`src/rtl/pipe_stage_reg.sv`:
```
// -----------------------------------------------------------------------------
// pipe_stage_reg
//
// Generic pipeline stage register for the 5-stage MIPS core. One instance sits
// between each pair of stages (IF/ID, ID/EX, EX/MEM, MEM/WB) and carries the
// PC, a packed payload, an exception code and the branch-delay flag under a
// valid/ready handshake.
//
// With SKID=1 a second (skid) entry lets in_ready come straight from a flop,
// so the upstream ready path never sees out_ready combinationally. With
// SKID=0 the stage is a single register and in_ready is combinational.
//
// Ports:
//   clk         in   rising-edge clock
//   reset       in   synchronous, active-high
//   in_valid    in   upstream entry valid
//   in_ready    out  stage can accept this cycle
//   in_pc       in   upstream PC            [PC_W]
//   in_data     in   upstream payload       [DW]
//   in_exc      in   upstream exc code      [EXC_W], 0 = none
//   in_bd       in   upstream branch-delay flag
//   flush       in   kill all held entries (exception / eret)
//   out_valid   out  downstream entry valid
//   out_ready   in   downstream accepts
//   out_pc      out  held PC (tracks through bubbles, survives flush)
//   out_data    out  held payload, 0 when out_valid=0
//   out_exc     out  held exc code, 0 when out_valid=0
//   out_bd      out  held branch-delay flag (survives flush)
//   bubble_cnt  out  saturating count of cycles with out_ready=1, out_valid=0
// -----------------------------------------------------------------------------
module pipe_stage_reg #(
    parameter int DW    = 64,
    parameter int PC_W  = 32,
    parameter int EXC_W = 5,
    parameter int SKID  = 1
) (
    input  logic             clk,
    input  logic             reset,
    input  logic             in_valid,
    output logic             in_ready,
    input  logic [PC_W-1:0]  in_pc,
    input  logic [DW-1:0]    in_data,
    input  logic [EXC_W-1:0] in_exc,
    input  logic             in_bd,
    input  logic             flush,
    output logic             out_valid,
    input  logic             out_ready,
    output logic [PC_W-1:0]  out_pc,
    output logic [DW-1:0]    out_data,
    output logic [EXC_W-1:0] out_exc,
    output logic             out_bd,
    output logic [15:0]      bubble_cnt
);

    // Main entry: this is what the downstream stage sees.
    logic             r_m_vld;
    logic [PC_W-1:0]  r_m_pc;
    logic [DW-1:0]    r_m_data;
    logic [EXC_W-1:0] r_m_exc;
    logic             r_m_bd;

    // Skid entry: only ever occupied while main is valid and stalled.
    logic             r_s_vld;
    logic [PC_W-1:0]  r_s_pc;
    logic [DW-1:0]    r_s_data;
    logic [EXC_W-1:0] r_s_exc;
    logic             r_s_bd;

    logic [15:0]      r_bubble_cnt;

    logic w_in_ready;
    logic w_accept;
    logic w_drain;
    logic w_main_free;

    always_comb begin
        // Skid build: ready is the inverse of a flop, so it is registered.
        // Single-register build: ready whenever main is empty or leaving.
        if (SKID != 0) begin
            w_in_ready = ~r_s_vld;
        end else begin
            w_in_ready = out_ready | ~r_m_vld;
        end
        // Anything offered during a flush is dropped even if ready is high.
        w_accept    = in_valid & w_in_ready & ~flush;
        w_drain     = r_m_vld & out_ready;
        w_main_free = ~r_m_vld | w_drain;
    end

    // Main register. Data/exc are forced to zero whenever the entry is
    // invalid, which is what keeps out_data/out_exc at 0 during bubbles.
    // PC/BD are deliberately left alone on flush so EPC can be formed.
    always_ff @(posedge clk) begin
        if (reset) begin
            r_m_vld  <= 1'b0;
            r_m_pc   <= '0;
            r_m_data <= '0;
            r_m_exc  <= '0;
            r_m_bd   <= 1'b0;
        end else if (flush) begin
            r_m_vld  <= 1'b0;
            r_m_data <= '0;
            r_m_exc  <= '0;
        end else if (w_main_free) begin
            if (r_s_vld) begin
                r_m_vld  <= 1'b1;
                r_m_pc   <= r_s_pc;
                r_m_data <= r_s_data;
                r_m_exc  <= r_s_exc;
                r_m_bd   <= r_s_bd;
            end else if (w_accept) begin
                r_m_vld  <= 1'b1;
                r_m_pc   <= in_pc;
                r_m_data <= in_data;
                r_m_exc  <= in_exc;
                r_m_bd   <= in_bd;
            end else begin
                // Bubble: PC/BD follow upstream so the slot still has an address.
                r_m_vld  <= 1'b0;
                r_m_pc   <= in_pc;
                r_m_data <= '0;
                r_m_exc  <= '0;
                r_m_bd   <= in_bd;
            end
        end
    end

    // Skid valid. When main frees up the skid entry (if any) moves into it,
    // so the skid always empties on that cycle.
    always_ff @(posedge clk) begin
        if (reset) begin
            r_s_vld <= 1'b0;
        end else if (flush) begin
            r_s_vld <= 1'b0;
        end else if (w_main_free) begin
            r_s_vld <= 1'b0;
        end else if ((SKID != 0) && w_accept) begin
            r_s_vld <= 1'b1;
        end
    end

    // Skid payload needs no reset; it is only read while r_s_vld is set.
    always_ff @(posedge clk) begin
        if (w_accept && !w_main_free) begin
            r_s_pc   <= in_pc;
            r_s_data <= in_data;
            r_s_exc  <= in_exc;
            r_s_bd   <= in_bd;
        end
    end

    // Bubble counter: only reset clears it, flush does not.
    always_ff @(posedge clk) begin
        if (reset) begin
            r_bubble_cnt <= '0;
        end else if (out_ready && !r_m_vld && (r_bubble_cnt != 16'hFFFF)) begin
            r_bubble_cnt <= r_bubble_cnt + 16'd1;
        end
    end

    assign in_ready   = w_in_ready;
    assign out_valid  = r_m_vld;
    assign out_pc     = r_m_pc;
    assign out_data   = r_m_data;
    assign out_exc    = r_m_exc;
    assign out_bd     = r_m_bd;
    assign bubble_cnt = r_bubble_cnt;

endmodule

```
`config.mk`:
```
export PLATFORM = ihp-sg13g2
export DESIGN_NAME = pipe_stage_reg
export DESIGN_NICKNAME = d
export VERILOG_FILES = /design/src/rtl/pipe_stage_reg.sv
export SDC_FILE = /design/constraint.sdc
export NUM_CORES = 1
export LEC_CHECK = 0
export BUFFER_PORTS_ARGS = -buffer_cell sg13g2_buf_1
export CAP_MARGIN = 0
export CORE_ASPECT_RATIO = 0.5
export CORE_UTILIZATION = 25
export DETAILED_ROUTE_END_ITERATION = 7
export HOLD_SLACK_MARGIN = 0.05
export PLACE_DENSITY = 0.43
export SLEW_MARGIN = 20
export SYNTH_ARGS = -nofsm -noshare
export SYNTH_HDL_FRONTEND = slang
export SYNTH_SLANG_ARGS = --single-unit
```
`constraint.sdc`:
```
create_clock -name clk -period 1 [get_ports clk]
set_input_delay 0.1 -clock clk [delete_from_list [all_inputs] [get_ports clk]]
set_output_delay 0.1 -clock clk [all_outputs]
set_load 0.02 [all_outputs]
```
`ihp-sg13g2_excerpts/config.mk`:
```
# Some lines of ihp-sg13g2/config.mk
# The design's config.mk overrides what is set with ?=.
export DONT_USE_CELLS += \
sg13g2_lgcp_1 \
sg13g2_sighold \
sg13g2_slgcp_1 \
sg13g2_dfrbp_2
export CORE_MARGIN ?= 17.5
export PLACE_DENSITY ?= 0.65
export MIN_ROUTING_LAYER    ?= Metal2
export MAX_ROUTING_LAYER    ?= Metal5
```
`ihp-sg13g2_excerpts/tech.lef`:
```
# Some lines of ihp-sg13g2/lef/sg13g2_tech.lef
LAYER Metal1
  TYPE ROUTING ;
  DIRECTION HORIZONTAL ;
  PITCH 0.42 ;
  WIDTH 0.16 ;
END Metal1
LAYER Metal2
  TYPE ROUTING ;
  DIRECTION VERTICAL ;
  PITCH 0.48 ;
  WIDTH 0.20 ;
END Metal2
LAYER Metal3
  TYPE ROUTING ;
  DIRECTION HORIZONTAL ;
  PITCH 0.42 ;
  WIDTH 0.20 ;
END Metal3
LAYER Metal4
  TYPE ROUTING ;
  DIRECTION VERTICAL ;
  PITCH 0.48 ;
  WIDTH 0.20 ;
END Metal4
LAYER Metal5
  TYPE ROUTING ;
  DIRECTION HORIZONTAL ;
  PITCH 0.42 ;
  WIDTH 0.20 ;
END Metal5
# Some lines of ihp-sg13g2/lef/sg13g2_stdcell.lef
SITE CoreSite
  CLASS CORE ;
  SIZE 0.48 BY 3.78 ;
END CoreSite
```
`ihp-sg13g2_excerpts/setRC.tcl`:
```
# Some lines of ihp-sg13g2/setRC.tcl
# kohm/um and pF/um, for estimates until the routed wires are extracted.
set_layer_rc -layer Metal2 -resistance 2.53519E-03 -capacitance 1.69121E-04
set_layer_rc -layer Metal3 -resistance 1.54329E-03 -capacitance 1.82832E-04
set_layer_rc -layer Metal4 -resistance 6.31424E-04 -capacitance 1.66454E-04
set_layer_rc -layer Metal5 -resistance 6.84051E-04 -capacitance 8.57431E-05
set_wire_rc -signal -resistance 2.07259E-03 -capacitance 1.73072E-04
set_wire_rc -clock -resistance 2.48603E-03 -capacitance 1.44812E-04
```
`ihp-sg13g2_excerpts/cells.lib`:
```
/* Excerpt of the cell library that the flow read, with its values unchanged. Cells: for some kinds
   of gate, the type with the most total area after synthesis of the first run. Some cells of the
   worst setup path after layout of the first run are included. Delay tables are given for some arcs
   of that path. Where several tables fit an arc's edges, the slowest sets its delay; tables that
   set no delay on this path are left out. Everything else is left out. */
/* ihp-sg13g2/lib/sg13g2_stdcell_typ_1p20V_25C.lib */
library (sg13g2_stdcell_typ_1p20V_25C) {
  delay_model : table_lookup;
  capacitive_load_unit (1,pf);
  leakage_power_unit : "1pW";
  time_unit : "1ns";
  voltage_unit : "1V";
  nom_temperature : 25;
  nom_voltage : 1.2;
  operating_conditions (sg13g2_stdcell_typ_1p20V_25C) {
    process : 1;
    temperature : 25;
    voltage : 1.2;
  }
  lu_table_template (TIMING_DELAY_7x7ds1) {
    variable_1 : input_net_transition;
    variable_2 : total_output_net_capacitance;
  }
  cell (sg13g2_a221oi_1) {
    area : 14.5152;
    cell_leakage_power : 157.856;
    pin (Y) {
      direction : "output";
      function : "!((A1*A2)+(B1*B2)+C1)";
    }
    pin (A1) {
      direction : "input";
      capacitance : 0.00296655;
      rise_capacitance : 0.00294125;
      fall_capacitance : 0.00299185;
    }
    pin (A2) {
      direction : "input";
      capacitance : 0.00300247;
      rise_capacitance : 0.00305076;
      fall_capacitance : 0.00295419;
    }
    pin (B1) {
      direction : "input";
      capacitance : 0.00292453;
      rise_capacitance : 0.00291621;
      fall_capacitance : 0.00293285;
    }
    pin (B2) {
      direction : "input";
      capacitance : 0.00302059;
      rise_capacitance : 0.00308525;
      fall_capacitance : 0.00295594;
    }
    pin (C1) {
      direction : "input";
      capacitance : 0.0028559;
      rise_capacitance : 0.00293337;
      fall_capacitance : 0.00277843;
    }
  }
  cell (sg13g2_and2_2) {
    area : 10.8864;
    pin (X) {
      direction : "output";
      function : "(A*B)";
      timing () {
        related_pin : "A";
        timing_sense : positive_unate;
        timing_type : combinational;
        cell_rise (TIMING_DELAY_7x7ds1) {
          index_1 ("0.0186, 0.0966, 0.174, 0.3294, 0.6408, 1.263, 2.5074");
          index_2 ("0.001, 0.0468, 0.078, 0.1296, 0.216, 0.36, 0.6");
          values ( \
            "0.0820807, 0.159907, 0.203916, 0.275894, 0.395791, 0.595289, 0.927413", \
            "0.118442, 0.19711, 0.241118, 0.313148, 0.432952, 0.632504, 0.964502", \
            "0.144467, 0.225039, 0.269157, 0.341088, 0.460988, 0.660486, 0.993144", \
            "0.182449, 0.26686, 0.310517, 0.38244, 0.502466, 0.701372, 1.03367", \
            "0.23521, 0.328383, 0.37218, 0.443671, 0.562209, 0.760825, 1.09278", \
            "0.306442, 0.415833, 0.461847, 0.532135, 0.650169, 0.848118, 1.17892", \
            "0.401213, 0.535841, 0.585831, 0.658504, 0.77806, 0.974555, 1.30447" \
          );
        }
      }
    }
    pin (A) {
      direction : "input";
      capacitance : 0.00253864;
      rise_capacitance : 0.00254264;
      fall_capacitance : 0.00253463;
    }
    pin (B) {
      direction : "input";
      capacitance : 0.00255322;
      rise_capacitance : 0.00261141;
      fall_capacitance : 0.00249503;
    }
  }
  cell (sg13g2_dfrbpq_1) {
    area : 48.9888;
    cell_leakage_power : 510.516;
    pin (Q) {
      direction : "output";
      function : "IQ";
    }
    pin (CLK) {
      direction : "input";
      capacitance : 0.00276968;
      rise_capacitance : 0.00296935;
      fall_capacitance : 0.00253673;
    }
    pin (D) {
      direction : "input";
      capacitance : 0.00141962;
      rise_capacitance : 0.00140953;
      fall_capacitance : 0.00142972;
    }
    pin (RESET_B) {
      direction : "input";
      capacitance : 0.00508666;
      rise_capacitance : 0.00509659;
      fall_capacitance : 0.00507838;
    }
    ff (IQ,IQN) {
      clear : "RESET_B'";
      clocked_on : "CLK";
      next_state : "D";
    }
  }
  cell (sg13g2_mux2_1) {
    area : 18.144;
    cell_leakage_power : 246.339;
    pin (X) {
      direction : "output";
      function : "(!S*A0)+(S*A1)";
      timing () {
        related_pin : "S";
        timing_sense : negative_unate;
        timing_type : combinational;
        when : "(A0 * !A1)";
        cell_fall (TIMING_DELAY_7x7ds1) {
          index_1 ("0.0186, 0.0966, 0.174, 0.3294, 0.6408, 1.263, 2.5074");
          index_2 ("0.001, 0.0234, 0.039, 0.0648, 0.108, 0.18, 0.3");
          values ( \
            "0.138607, 0.204684, 0.240811, 0.299048, 0.395457, 0.555442, 0.821987", \
            "0.171992, 0.237997, 0.274246, 0.332492, 0.428918, 0.58914, 0.855724", \
            "0.193266, 0.259153, 0.295551, 0.353757, 0.450214, 0.610351, 0.876965", \
            "0.223782, 0.289763, 0.326061, 0.384371, 0.480781, 0.640974, 0.90745", \
            "0.268417, 0.334422, 0.370815, 0.429111, 0.525507, 0.685743, 0.952196", \
            "0.330238, 0.396961, 0.433315, 0.491585, 0.588106, 0.748273, 1.01484", \
            "0.412935, 0.481315, 0.517845, 0.576458, 0.672935, 0.833431, 1.0999" \
          );
        }
      }
    }
    pin (A0) {
      direction : "input";
      capacitance : 0.00278055;
      rise_capacitance : 0.00282301;
      fall_capacitance : 0.00273808;
    }
    pin (A1) {
      direction : "input";
      capacitance : 0.00288461;
      rise_capacitance : 0.0029269;
      fall_capacitance : 0.00284232;
    }
    pin (S) {
      direction : "input";
      capacitance : 0.00505031;
      rise_capacitance : 0.00509659;
      fall_capacitance : 0.00500403;
    }
  }
  cell (sg13g2_nor2_1) {
    area : 7.2576;
    cell_leakage_power : 82.9235;
    pin (Y) {
      direction : "output";
      function : "!(A+B)";
    }
    pin (A) {
      direction : "input";
      capacitance : 0.00304068;
      rise_capacitance : 0.00301218;
      fall_capacitance : 0.00306918;
    }
    pin (B) {
      direction : "input";
      capacitance : 0.00291906;
      rise_capacitance : 0.00299277;
      fall_capacitance : 0.00284534;
    }
  }
  cell (sg13g2_nor3_2) {
    area : 16.3296;
    pin (Y) {
      direction : "output";
      function : "!(A+B+C)";
      timing () {
        related_pin : "A";
        timing_sense : negative_unate;
        timing_type : combinational;
        cell_rise (TIMING_DELAY_7x7ds1) {
          index_1 ("0.0186, 0.0966, 0.174, 0.3294, 0.6408, 1.263, 2.5074");
          index_2 ("0.001, 0.0468, 0.078, 0.1296, 0.216, 0.36, 0.6");
          values ( \
            "0.0698204, 0.274513, 0.411829, 0.638429, 1.01783, 1.65016, 2.70379", \
            "0.0948904, 0.301871, 0.439684, 0.66699, 1.04692, 1.67923, 2.73304", \
            "0.109775, 0.323608, 0.461461, 0.688967, 1.06903, 1.70201, 2.75691", \
            "0.128533, 0.362803, 0.502901, 0.731004, 1.11134, 1.74478, 2.79978", \
            "0.149125, 0.428172, 0.57874, 0.814054, 1.19694, 1.83053, 2.88534", \
            "0.168562, 0.527175, 0.698296, 0.957682, 1.35908, 2.00138, 3.05584", \
            "0.199321, 0.666973, 0.881741, 1.18385, 1.63132, 2.31513, 3.39595" \
          );
        }
      }
    }
    pin (A) {
      direction : "input";
      capacitance : 0.00575969;
      rise_capacitance : 0.00569391;
      fall_capacitance : 0.00582547;
    }
    pin (B) {
      direction : "input";
      capacitance : 0.0057518;
      rise_capacitance : 0.00575015;
      fall_capacitance : 0.00575344;
    }
    pin (C) {
      direction : "input";
      capacitance : 0.00557185;
      rise_capacitance : 0.00574315;
      fall_capacitance : 0.00540054;
    }
  }
}
```
# --- Cells and area after synthesis of the first run, for the excerpt's cell types ---
synth_cell_usage:
  columns: ["cell_type", "count", "area_um2"]
  rows:
  - ["dfrbpq_1", 222, 10875.5]
  - ["mux2_1", 140, 2540.2]
  - ["nor2_1", 151, 1095.9]
  - ["a221oi_1", 69, 1001.5]
  - ["nor3_2", 2, 32.7]
  - ["types not in the excerpt (25)", 246, 2591.0]
  - ["all cells", 830, 18136.7]

# --- Worst setup path after layout of the first run, arc by arc ---
# Loads are pin plus wire capacitance. Wire resistance can move a delay away from a plain table lookup.
layout_path_start:
  path_kind: "register to register"
  launch_clock_arrival_ns: 0.2478
layout_path_arcs:
  columns: ["cell_type", "pins", "edge_in_out", "input_wire_delay_ns", "input_transition_ns", "load_cap_pF", "arc_delay_ns", "t_out_ns"]
  rows:
  - ["dfrbpq_2", "CLK -> Q", "rise -> fall", 0.0000, 0.0248, 0.0123, 0.1851, 0.4329]
  - ["nor3_2", "A -> Y", "fall -> rise", 0.0001, 0.0321, 0.0129, 0.1273, 0.5603]
  - ["and2_2", "A -> X", "rise -> rise", 0.0001, 0.1182, 0.0302, 0.1759, 0.7363]
  - ["buf_16", "A -> X", "rise -> rise", 0.0003, 0.0782, 0.0817, 0.1004, 0.8370]
  - ["buf_16", "A -> X", "rise -> rise", 0.0016, 0.0353, 0.1034, 0.0834, 0.9220]
  - ["buf_16", "A -> X", "rise -> rise", 0.0028, 0.0390, 0.0534, 0.0759, 1.0007]
  - ["mux2_1", "S -> X", "rise -> fall", 0.0011, 0.0274, 0.0059, 0.1567, 1.1585]
layout_path_end:
  arrival_ns: 1.1586
  required_time_ns: 1.1263
  slack_ns: -0.0323

==> results of run 1 <==
## worst reg2reg max path, delay by kind of cell (launching register included)
kind,cells,stage delay (ns)
buffers and inverters,3,0.26
muxes,1,0.16
and+or+nand+nor,2,0.31
DFF,1,0.19
## cell families after synthesis
family	Yosys count
mux	140
other cells	1
compound gates	81
flops	222
simple gates	305
buf+inv	81
## flip-flops by register name, indices dropped and copies added (netlist names)
register	flops
r_s_bd	1
out_valid	1
out_data	64
bubble_cnt	16
r_s_exc	5
r_s_data	64
out_pc	32
out_bd	1
r_s_vld	1
out_exc	5
r_s_pc	32
## Yosys cell counts
cell	n	area [um2]
nor4_2	2	43.5
and2_1	1	9.07
o21ai_1	5	45.4
nor2_1	151	1100
nor4_1	3	32.7
buf_1	46	334
tiehi	1	7.26
dfrbpq_1	222	10900
and3_1	3	38.1
mux2_1	140	2540
buf_16	9	408
buf_4	5	72.6
a221oi_1	69	1000
buf_8	3	70.8
nor2_2	1	10.9
nand2_1	4	29.0
a21oi_1	7	63.5
or4_1	1	14.5
nand3b_1	2	25.4
or3_1	1	12.7
inv_1	7	38.1
nand2b_1	3	27.2
or2_1	2	18.1
nand4_1	5	54.4
nor3_1	116	1050
nand3_1	2	18.1
and4_1	2	29.0
nor3_2	2	32.7
nor2b_1	4	36.3
buf_2	11	99.8
## path summary, 6_finish.rpt
path | start | slack, ns | to | cells after the start
min | in_pc[13] | 0.07 | r_s_pc[13] | 2
max | r_s_vld | -0.03 | r_s_data[18] | 6
min reg2reg | out_pc[13] | 0.30 | out_pc[13] | 2
max reg2reg | r_s_vld | -0.03 | r_s_data[18] | 6
## layer usage
metal	vias to the layer above	global-route usage (%)
Metal2	3478	16.2
Metal3	56	7.59
Metal4	0	0
Metal1	4260	-
Metal5	-	0
## area by class of cell
type / count / area (um2)
Multi-Input combinational cell: 526 / 6670
Timing Repair Buffer: 467 / 5860
Inverter: 7 / 38.1
Sequential cell: 222 / 10900
Clock buffer: 33 / 1500
Clock inverter: 1 / 7.26
Tie cell: 222 / 1610
Fill cell: 4472 / 45400
## metrics by stage
step	util, %	worst slack (ns)	cell area, um2
final	36.9	-0.0323	26600
after global routing	36.9	-0.0948	26600
after CTS	35.2	-0.0426	25300
after detailed placement	31.4	-0.107	22600
after global placement	31.4	-0.0933	22600
after floorplan	-	-0.0471	19800
## timing repair
action,CTS,global route
hold buffers,63,0
gates resized for setup,17,144
endpoints found under the hold margin,64,0
setup buffers,3,13
setup endpoints to repair,124,205
pin swaps,9,62
gates cloned,0,0
## report_power, final
group	switching (W)	total [W]	internal (W)
logic	0.000818	0.00185	0.00103
registers	0.000349	0.0137	0.0133
clock network	0.00263	0.00744	0.00481
==> impl_results.md, run 1 <==
* GRT Residual Overflow at 0
* Metal4 wire length at 532 um
* CP arrival at 1.16 ns
* Share of cells above drive strength 1 at 16.4%
* Worst vdd ir at 13,500 uV
* Die span in x at 416 um
* Hold_ws at 0.0682 ns
* Tot Pwr at 0.0230 W
* Residual DRC count at 0
* # IOs at 227
* Initial antenna violation count at 0
* Die H at 225 um
* Most frequent cells in the layout: buf_1, tiehi, dfrbpq_1, mux2_1, nor2_1
* Max_cap viols at 0
* DR iter-0 viols at 278
* Status: finished with violations
* LEAKAGE at 3040 nW
* Unrepaired setup endpoints after global routing: true
* Simple-gate share of the synthesized area at 14.2%
* Routed len/inst at 28.7 um
* Commonest non-fill, non-tap cell in the layout: buf_1
* First-pass DRT Iterations at 4
* Worst Path Buf+Inv at 3
* Final setup margin at -0.0323 ns
* Register clock-pin slew on the reported worst setup and hold paths at 0.02 ns
* Final Hold Fails at 0
* Global-route wire length before repair at 63,400 um
* Tap Count at 0
* Max layer used: Metal4
* Post-DRT Antenna Nets at 0
* Metal3 Wirelength at 14,500 um
* CP cell instances: nor3_2 > and2_2 > buf_16 > buf_16 > buf_16 > mux2_1
* Clock Latency Late Sink at 0.25 ns
* Worst path slowest cell: dfrbpq_2
* Failing checks: setup timing
* Yosys Warn Count at 1
* P&R area growth vs syn at 46.6%
* Max-fanout violation count at 0
* Cell Area, Synth at 0.0181 mm2
* Crit-path max cell delay at 0.19 ns
* Syn_area_per_cell at 21.9 um2
* Required @ worst endpoint at 1.13 ns
* H-tree Lvls at 2
* Pin count of the biggest net entering global routing at 9
* Crit Path Class: flop to flop
* Final Setup Violations at 76
* Number of synthesized register bits at 222
* CTS tree: built
* DP Cell Count at 1,366
* Worst-Margin Slew at 0.268 ns
* Pwr per Cell Area at 864 mW/mm2
* Total GRT Usage at 5.74%
* Final net count at 1,586
* Post-synthesis compound-gate area fraction at 6.12%
* Cell family with most CP delay: simple AND/OR/NAND/NOR gates
* Number of vias per cell at 5.27
* Clock sinks at 222
* Setup TNS Final at -0.987 ns
* Post-DP HPWL at 33,300 um
* Metal2 WL at 27,500 um
* Non-filler instance count after layout at 1,478
* Largest family of logic cells by synthesized area: simple AND/OR/NAND/NOR gates
* Crit end category: flop
* Rel. slew slack at 89.3%
* Sequential fraction of the synthesis area at 60.0%
* Synth unique cells at 30
* Final GP Congestion at 0.447
* Clock buffer depth at 3
* Min-delay worst type: primary input to flop
* Cell count after synthesis at 830
* Clock root buffer: buf_16
* Via count at 7,794
* Layout Skew at 0.00377 ns
* Fin crit period at 1.03 ns
* Worst-path maximum fanout at 8
* FMAX at 0.969 GHz
* Buffers on Ports at 226
* Most frequent CP cell: buf_16
* Row count at 50
* Crit share post-route at 103%
* Mux cell area share after synthesis at 14.0%
* Post-Route WL at 42,500 um
* Final antenna diode count at 0
* Worst Setup Start Kind: flop
* Max-slew violations at 0
* Die area at 0.0938 mm2
* Vias in the first global route at 8,411
* Initial Util at 25.2%
* Cts bufs inserted at 33
* Core Area at 0.0719 mm2
* Post-synthesis xor/xnor area fraction at 0%
Note: power is estimated with default switching activity, not from simulation.
==> run 2: changes to the inputs <==
Settings changed: SKIP_LAST_GASP set to 1.
==> impl_results.md, run 2 (synthesis gave the netlist of run 1 again) <==
* Required @ worst endpoint at 1.13 ns (about the same)
* Clk pwr share at 32.4% (about the same)
* Sequential Area at 0.0109 mm2 (about the same)
* Initial Util at 25.2% (unchanged)
* FMAX at 0.958 GHz (was 0.969 GHz)
* Total GRT Usage at 5.74% (unchanged)
* Residual DRC count at 0 (unchanged)
* Final antenna diode count at 0 (unchanged)
* Clock sinks at 222 (unchanged)
* Hold_sp: in_pc[13] (unchanged)
* Fin crit period at 1.04 ns (was 1.03 ns)
* Buffers on Ports at 226 (unchanged)
* Tap Count at 0 (unchanged)
* Rel. slew slack at 89.4% (was 89.3%)
* Worst path slowest cell: dfrbpq_1 (was dfrbpq_2)
* Most frequent CP cell: buf_8 (was buf_16)
* Core Util, Final at 36.6% (was 36.9%)
* P&R area growth vs syn at 45.1% (was 46.6%)
* GRT Residual Overflow at 0 (unchanged)
* DR iter-0 viols at 278 (unchanged)
* Clock root buffer: buf_16 (unchanged)
* P_int at 0.0192 W (about the same)
* Switching Share at 16.5% (about the same)
* Final setup margin at -0.0442 ns (was -0.0323 ns)
* Die H at 225 um (unchanged)
* Layout Skew at 0.00381 ns (was 0.00377 ns)
* Pin count of the biggest net entering global routing at 9 (unchanged)
* Min-delay worst type: primary input to flop (unchanged)
* Worst Hold End: r_s_pc[13] (unchanged)
* Worst-path maximum fanout at 8 (unchanged)
* Status: finished with violations (unchanged)
* Max_cap viols at 0 (unchanged)
* Non-filler instance count after layout at 1,474 (was 1,478)
* Switching power at 0.00379 W (was 0.00380 W)
* Routed len/inst at 28.8 um (was 28.7 um)
* Worst Path Buf+Inv at 3 (unchanged)
* Crit end category: flop (unchanged)
* Final net count at 1,582 (was 1,586)
* Core Area at 0.0719 mm2 (unchanged)
* Initial antenna violation count at 0 (unchanged)
* Commonest non-fill, non-tap cell in the layout: buf_1 (unchanged)
* Failing checks: setup timing (unchanged)
* Clock Latency Late Sink at 0.25 ns (about the same)
* CP arrival at 1.17 ns (was 1.16 ns)
* Hold_ws at 0.0696 ns (was 0.0682 ns)
* Number of vias per cell at 5.26 (was 5.27)
* Crit share post-route at 104% (was 103%)
* Final Setup Violations at 53 (was 76)
* Cts bufs inserted at 33 (unchanged)
* Clock buffer depth at 3 (unchanged)
* Tot Pwr at 0.0229 W (was 0.0230 W)
* Via count at 7,753 (was 7,794)
* CTS tree: built (unchanged)
* Max-fanout violation count at 0 (unchanged)
* Vias in the first global route at 8,411 (unchanged)
* R2r worst-path depth at 6 (unchanged)
* Final GP Congestion at 0.447 (unchanged)
* Die area at 0.0938 mm2 (unchanged)
* Crit-path max cell delay at 0.18 ns (was 0.19 ns)
* Crit Path Class: flop to flop (unchanged)
* Hold Crit Depth at 2 (unchanged)
* # IOs at 227 (unchanged)
* Cell family with most CP delay: simple AND/OR/NAND/NOR gates (unchanged)
* Stages on worst setup path at 6 (unchanged)
* R2R Path Start: r_s_vld (unchanged)
* Worst-Margin Slew at 0.267 ns (was 0.268 ns)
* Register share of total power at 59.6% (about the same)
* FF-to-FF setup slack at -0.04 ns (was -0.03 ns)
* Most frequent cells in the layout: buf_1, tiehi, dfrbpq_1, mux2_1, nor2_1 (unchanged)
* Die span in x at 416 um (unchanged)
* Share of cells above drive strength 1 at 15.9% (was 16.4%)
* Worst vdd ir at 13,500 uV (about the same)
* LEAKAGE at 3040 nW (about the same)
* Crit path from: r_s_vld (unchanged)
* Global-route wire length before repair at 63,400 um (unchanged)
* Unrepaired setup endpoints after global routing: true (unchanged)
* CP cell instances: nor3_2 > and2_2 > buf_2 > buf_8 > buf_8 > mux2_1 (was nor3_2 > and2_2 > buf_16 > buf_16 > buf_16 > mux2_1)
* Pwr per Cell Area at 872 mW/mm2 (was 864 mW/mm2)
* Register clock-pin slew on the reported worst setup and hold paths at 0.02 ns (about the same)
* Reg2reg end: r_s_pc[26] (was r_s_data[18])
* Post-DP HPWL at 33,300 um (unchanged)
* Max-slew violations at 0 (unchanged)
* Multi-input combinational cell area at 0.00665 mm2 (was 0.00667 mm2)
* First-pass DRT Iterations at 4 (unchanged)
* Logic pwr share at 8.0% (was 8.1%)
* Row count at 50 (unchanged)
* Final Hold Fails at 0 (unchanged)
* Worst Setup Start Kind: flop (unchanged)
* Post-Route WL at 42,400 um (was 42,500 um)
* Post-DRT Antenna Nets at 0 (unchanged)
* H-tree Lvls at 2 (unchanged)
* Filler cells at 4,498 (was 4,472)
* DP Cell Count at 1,366 (unchanged)
-- run 2: worst max-delay path by stage --
stage / endpoint / slack (ns)
after CTS: r_s_data[18] / -0.04
after global routing: r_s_pc[26] / -0.09
after detailed placement: out_data[8] / -0.11
final: r_s_pc[26] / -0.04
after global placement: r_s_data[53] / -0.09
after floorplan: r_s_data[14] / -0.05
-- run 2: power groups by stage --
stage | Clock [W] | Combinational [W] | Sequential (W)
6_report | 0.00743 | 0.00183 | 0.0137
5_1_grt | 0.00794 | 0.00201 | 0.0138
4_1_cts | 0.00763 | 0.00169 | 0.0137
3_5_place_dp | 0 | 0.00152 | 0.0138
3_3_place_gp | 0 | 0.00150 | 0.0138
2_1_floorplan | 0 | 0.000861 | 0.0137
-- run 2: layout make-up --
class | instances | area share [%]
clock buffers | 33 | 5.69
clock inverters | 1 | 0.0276
multi-input cells | 526 | 25.3
repair buffers | 463 | 21.4
tie cells | 222 | 6.12
flip-flops and latches | 222 | 41.4
inverters | 7 | 0.145
-- run 2: repair_timing --
item                                    CTS  global route
endpoints found under the setup margin  124           205
hold endpoints to repair                 64             0
resized for setup                        16           126
pin swaps                                 9            55
setup buffers                             3             9
hold buffers                             63             0
-- run 2: routing by layer --
metal   wire length (um)  up-vias  track usage [%]
Metal3             14400       57             7.59
Metal4               506        0                0
Metal1                 -     4253                -
Metal5                 0        -                0
Metal2             27500     3443             16.2
-- run 2: stage by stage --
stage	TNS [ns]	area, um2	setup WS, ns
3_5_place_dp	-6.13	22600	-0.107
3_3_place_gp	-8.18	22600	-0.0933
5_1_grt	-7.24	26300	-0.0909
2_1_floorplan	-3.76	19800	-0.0471
4_1_cts	-2.46	25300	-0.0426
6_report	-0.567	26300	-0.0442
==> run 3: changes to the inputs <==
==> constraint.sdc (replaced) <==
create_clock -name clk -period 1 [get_ports clk]
set_input_delay 0.1 -clock clk [delete_from_list [all_inputs] [get_ports clk]]
set_output_delay 0.1 -clock clk [all_outputs]
set_load 0.005 [all_outputs]
==> impl_results.md, run 3 (synthesis gave the netlist of run 1 again) <==
* Failing checks: setup timing (unchanged)
* Clock root buffer: buf_16 (unchanged)
* Row count at 50 (unchanged)
* DP Cell Count at 1,358 (was 1,366)
* CP cell instances: nor3_2 > and2_2 > buf_8 > buf_16 > buf_16 > mux2_1 (was nor3_2 > and2_2 > buf_2 > buf_8 > buf_8 > mux2_1)
* Placed inst area at 0.0224 mm2 (was 0.0226 mm2)
* Routed len/inst at 28.9 um (was 28.8 um)
* # IOs at 227 (unchanged)
* FMAX at 0.937 GHz (was 0.958 GHz)
* Die H at 225 um (unchanged)
* Cts bufs inserted at 33 (unchanged)
* Crit share post-route at 107% (was 104%)
* Final GP Congestion at 0.445 (was 0.447)
* Post-Route WL at 42,600 um (was 42,400 um)
* FF-to-FF setup slack at -0.07 ns (was -0.04 ns)
* Worst vdd ir at 12,700 uV (was 13,500 uV)
* R2r worst-path depth at 6 (unchanged)
* Required @ worst endpoint at 1.13 ns (about the same)
* Layout Skew at 0.00518 ns (was 0.00381 ns)
* First-pass DRT Iterations at 4 (unchanged)
* Max-fanout violation count at 0 (unchanged)
* DR iter-0 viols at 311 (was 278)
* Max_cap viols at 0 (unchanged)
* Global-route wire length before repair at 64,100 um (was 63,400 um)
* Residual DRC count at 0 (unchanged)
* Total GRT Usage at 5.82% (was 5.74%)
* Post-DRT Antenna Nets at 0 (unchanged)
* Filler cells at 4,533 (was 4,498)
* CP arrival at 1.19 ns (was 1.17 ns)
* Max-slew violations at 0 (unchanged)
* CTS tree: built (unchanged)
* Clock sinks at 222 (unchanged)
* Worst Setup Start Kind: flop (unchanged)
* Die area at 0.0938 mm2 (unchanged)
* Via count at 7,822 (was 7,753)
* P&R area growth vs syn at 45.9% (was 45.1%)
* H-tree Lvls at 2 (unchanged)
* Hold_sp: in_data[4] (was in_pc[13])
* Final net count at 1,584 (was 1,582)
* Reg2reg end: r_s_data[23] (was r_s_pc[26])
* Buffers on Ports at 226 (unchanged)
* Status: finished with violations (unchanged)
* Pin count of the biggest net entering global routing at 9 (unchanged)
* Worst-Margin Slew at 0.210 ns (was 0.267 ns)
* Worst Hold End: r_s_data[4] (was r_s_pc[13])
* Number of vias per cell at 5.30 (was 5.26)
* Crit-path max cell delay at 0.18 ns (about the same)
* Register clock-pin slew on the reported worst setup and hold paths at 0.03 ns (was 0.02 ns)
* Clock Latency Late Sink at 0.25 ns (about the same)
* Min-delay worst type: primary input to flop (unchanged)
* Hold_ws at 0.0738 ns (was 0.0696 ns)
* Rel. slew slack at 91.6% (was 89.4%)
* Final Setup Violations at 111 (was 53)
* Hold Crit Depth at 2 (unchanged)
* Pwr per Cell Area at 864 mW/mm2 (was 872 mW/mm2)
* Share of cells above drive strength 1 at 13.1% (was 15.9%)
* Crit Path Class: flop to flop (unchanged)
* Crit end category: flop (unchanged)
* R2R Path Start: r_s_vld (unchanged)
* Final setup margin at -0.0671 ns (was -0.0442 ns)
* Worst Path Buf+Inv at 3 (unchanged)
* LEAKAGE at 3030 nW (was 3040 nW)
* Clock buffer depth at 3 (unchanged)
* Fin crit period at 1.07 ns (was 1.04 ns)
* Core Area at 0.0719 mm2 (unchanged)
* GRT Residual Overflow at 0 (unchanged)
* Worst path slowest cell: dfrbpq_2 (was dfrbpq_1)
* Commonest non-fill, non-tap cell in the layout: buf_1 (unchanged)
* Final Hold Fails at 0 (unchanged)
* Non-filler instance count after layout at 1,476 (was 1,474)
* Most frequent cells in the layout: buf_1, tiehi, dfrbpq_1, mux2_1, nor2_1 (unchanged)
* Vias in the first global route at 8,579 (was 8,411)
* Final instance area at 0.0265 mm2 (was 0.0263 mm2)
* Worst-path maximum fanout at 8 (unchanged)
* Post-DP HPWL at 33,800 um (was 33,300 um)
* Initial Util at 25.2% (unchanged)
* Most frequent CP cell: buf_16 (was buf_8)
* Metal2 WL at 27,600 um (was 27,500 um)
* Tap Count at 0 (unchanged)
* Initial antenna violation count at 0 (unchanged)
* Final antenna diode count at 0 (unchanged)
* Die span in x at 416 um (unchanged)
* Metal3 Wirelength at 14,600 um (was 14,400 um)
* Metal4 wire length at 393 um (was 506 um)
* Cell family with most CP delay: simple AND/OR/NAND/NOR gates (unchanged)
* Unrepaired setup endpoints after global routing: true (unchanged)
[run 3: cell count changes in the layout (fill, tap and decap cells not counted), sizes merged]
cell	previous run	this run
dlygate4sd3	63	61
buf	433	437
[run 3: cell type report]
type	instances	area, um2	share of cell area [%]
flip-flops and latches	222	10900	41.1
multi-input cells	526	6420	24.3
repair buffers	465	6010	22.7
tie cells	222	1610	6.09
clock buffers	33	1500	5.66
inverters	7	38.1	0.144
clock inverters	1	7.26	0.0274
[run 3: per-stage QoR]
step                utilization, %  power (W)  setup slack (ns)  TNS (ns)
detailed placement            31.2     0.0152            -0.351    -18.21
global placement              31.1     0.0152            -0.105     -8.74
global route                  36.8     0.0236            -0.138    -15.17
finish                        36.8     0.0229           -0.0671     -4.78
floorplan                        -     0.0145           -0.0156     -1.24
CTS                           36.0     0.0230            -0.139    -11.45
[run 3: how the worst max path moves through the flow]
stage	from	to	slack [ns]	cells after the start
finish	r_s_vld	r_s_data[23]	-0.07	6
global route	r_s_vld	r_s_data[21]	-0.14	6
CTS	r_s_vld	out_data[22]	-0.14	7
detailed placement	out_ready	out_data[45]	-0.35	10
global placement	in_valid	out_data[54]	-0.11	8
floorplan	out_valid	r_s_data[14]	-0.02	7
[run 3: repair_timing]
action,CTS,global route
setup buffers,15,12
setup endpoints to repair,159,211
pin swaps,19,49
endpoints found under the hold margin,61,0
resized for setup,71,67
hold buffers,61,0
[run 3: metal layers]
metal	global-route usage (%)	part of all wire, %	vias to the layer above
Metal3	7.65	34	62
Metal5	0	0	-
Metal4	0	0.92	0
Metal1	-	-	4260
Metal2	16.5	65	3500
[run 3: power breakdown]
part,switching [W],internal [W]
combinational,0.000710,0.00104
clock,0.00263,0.00481
sequential,0.000336,0.0133
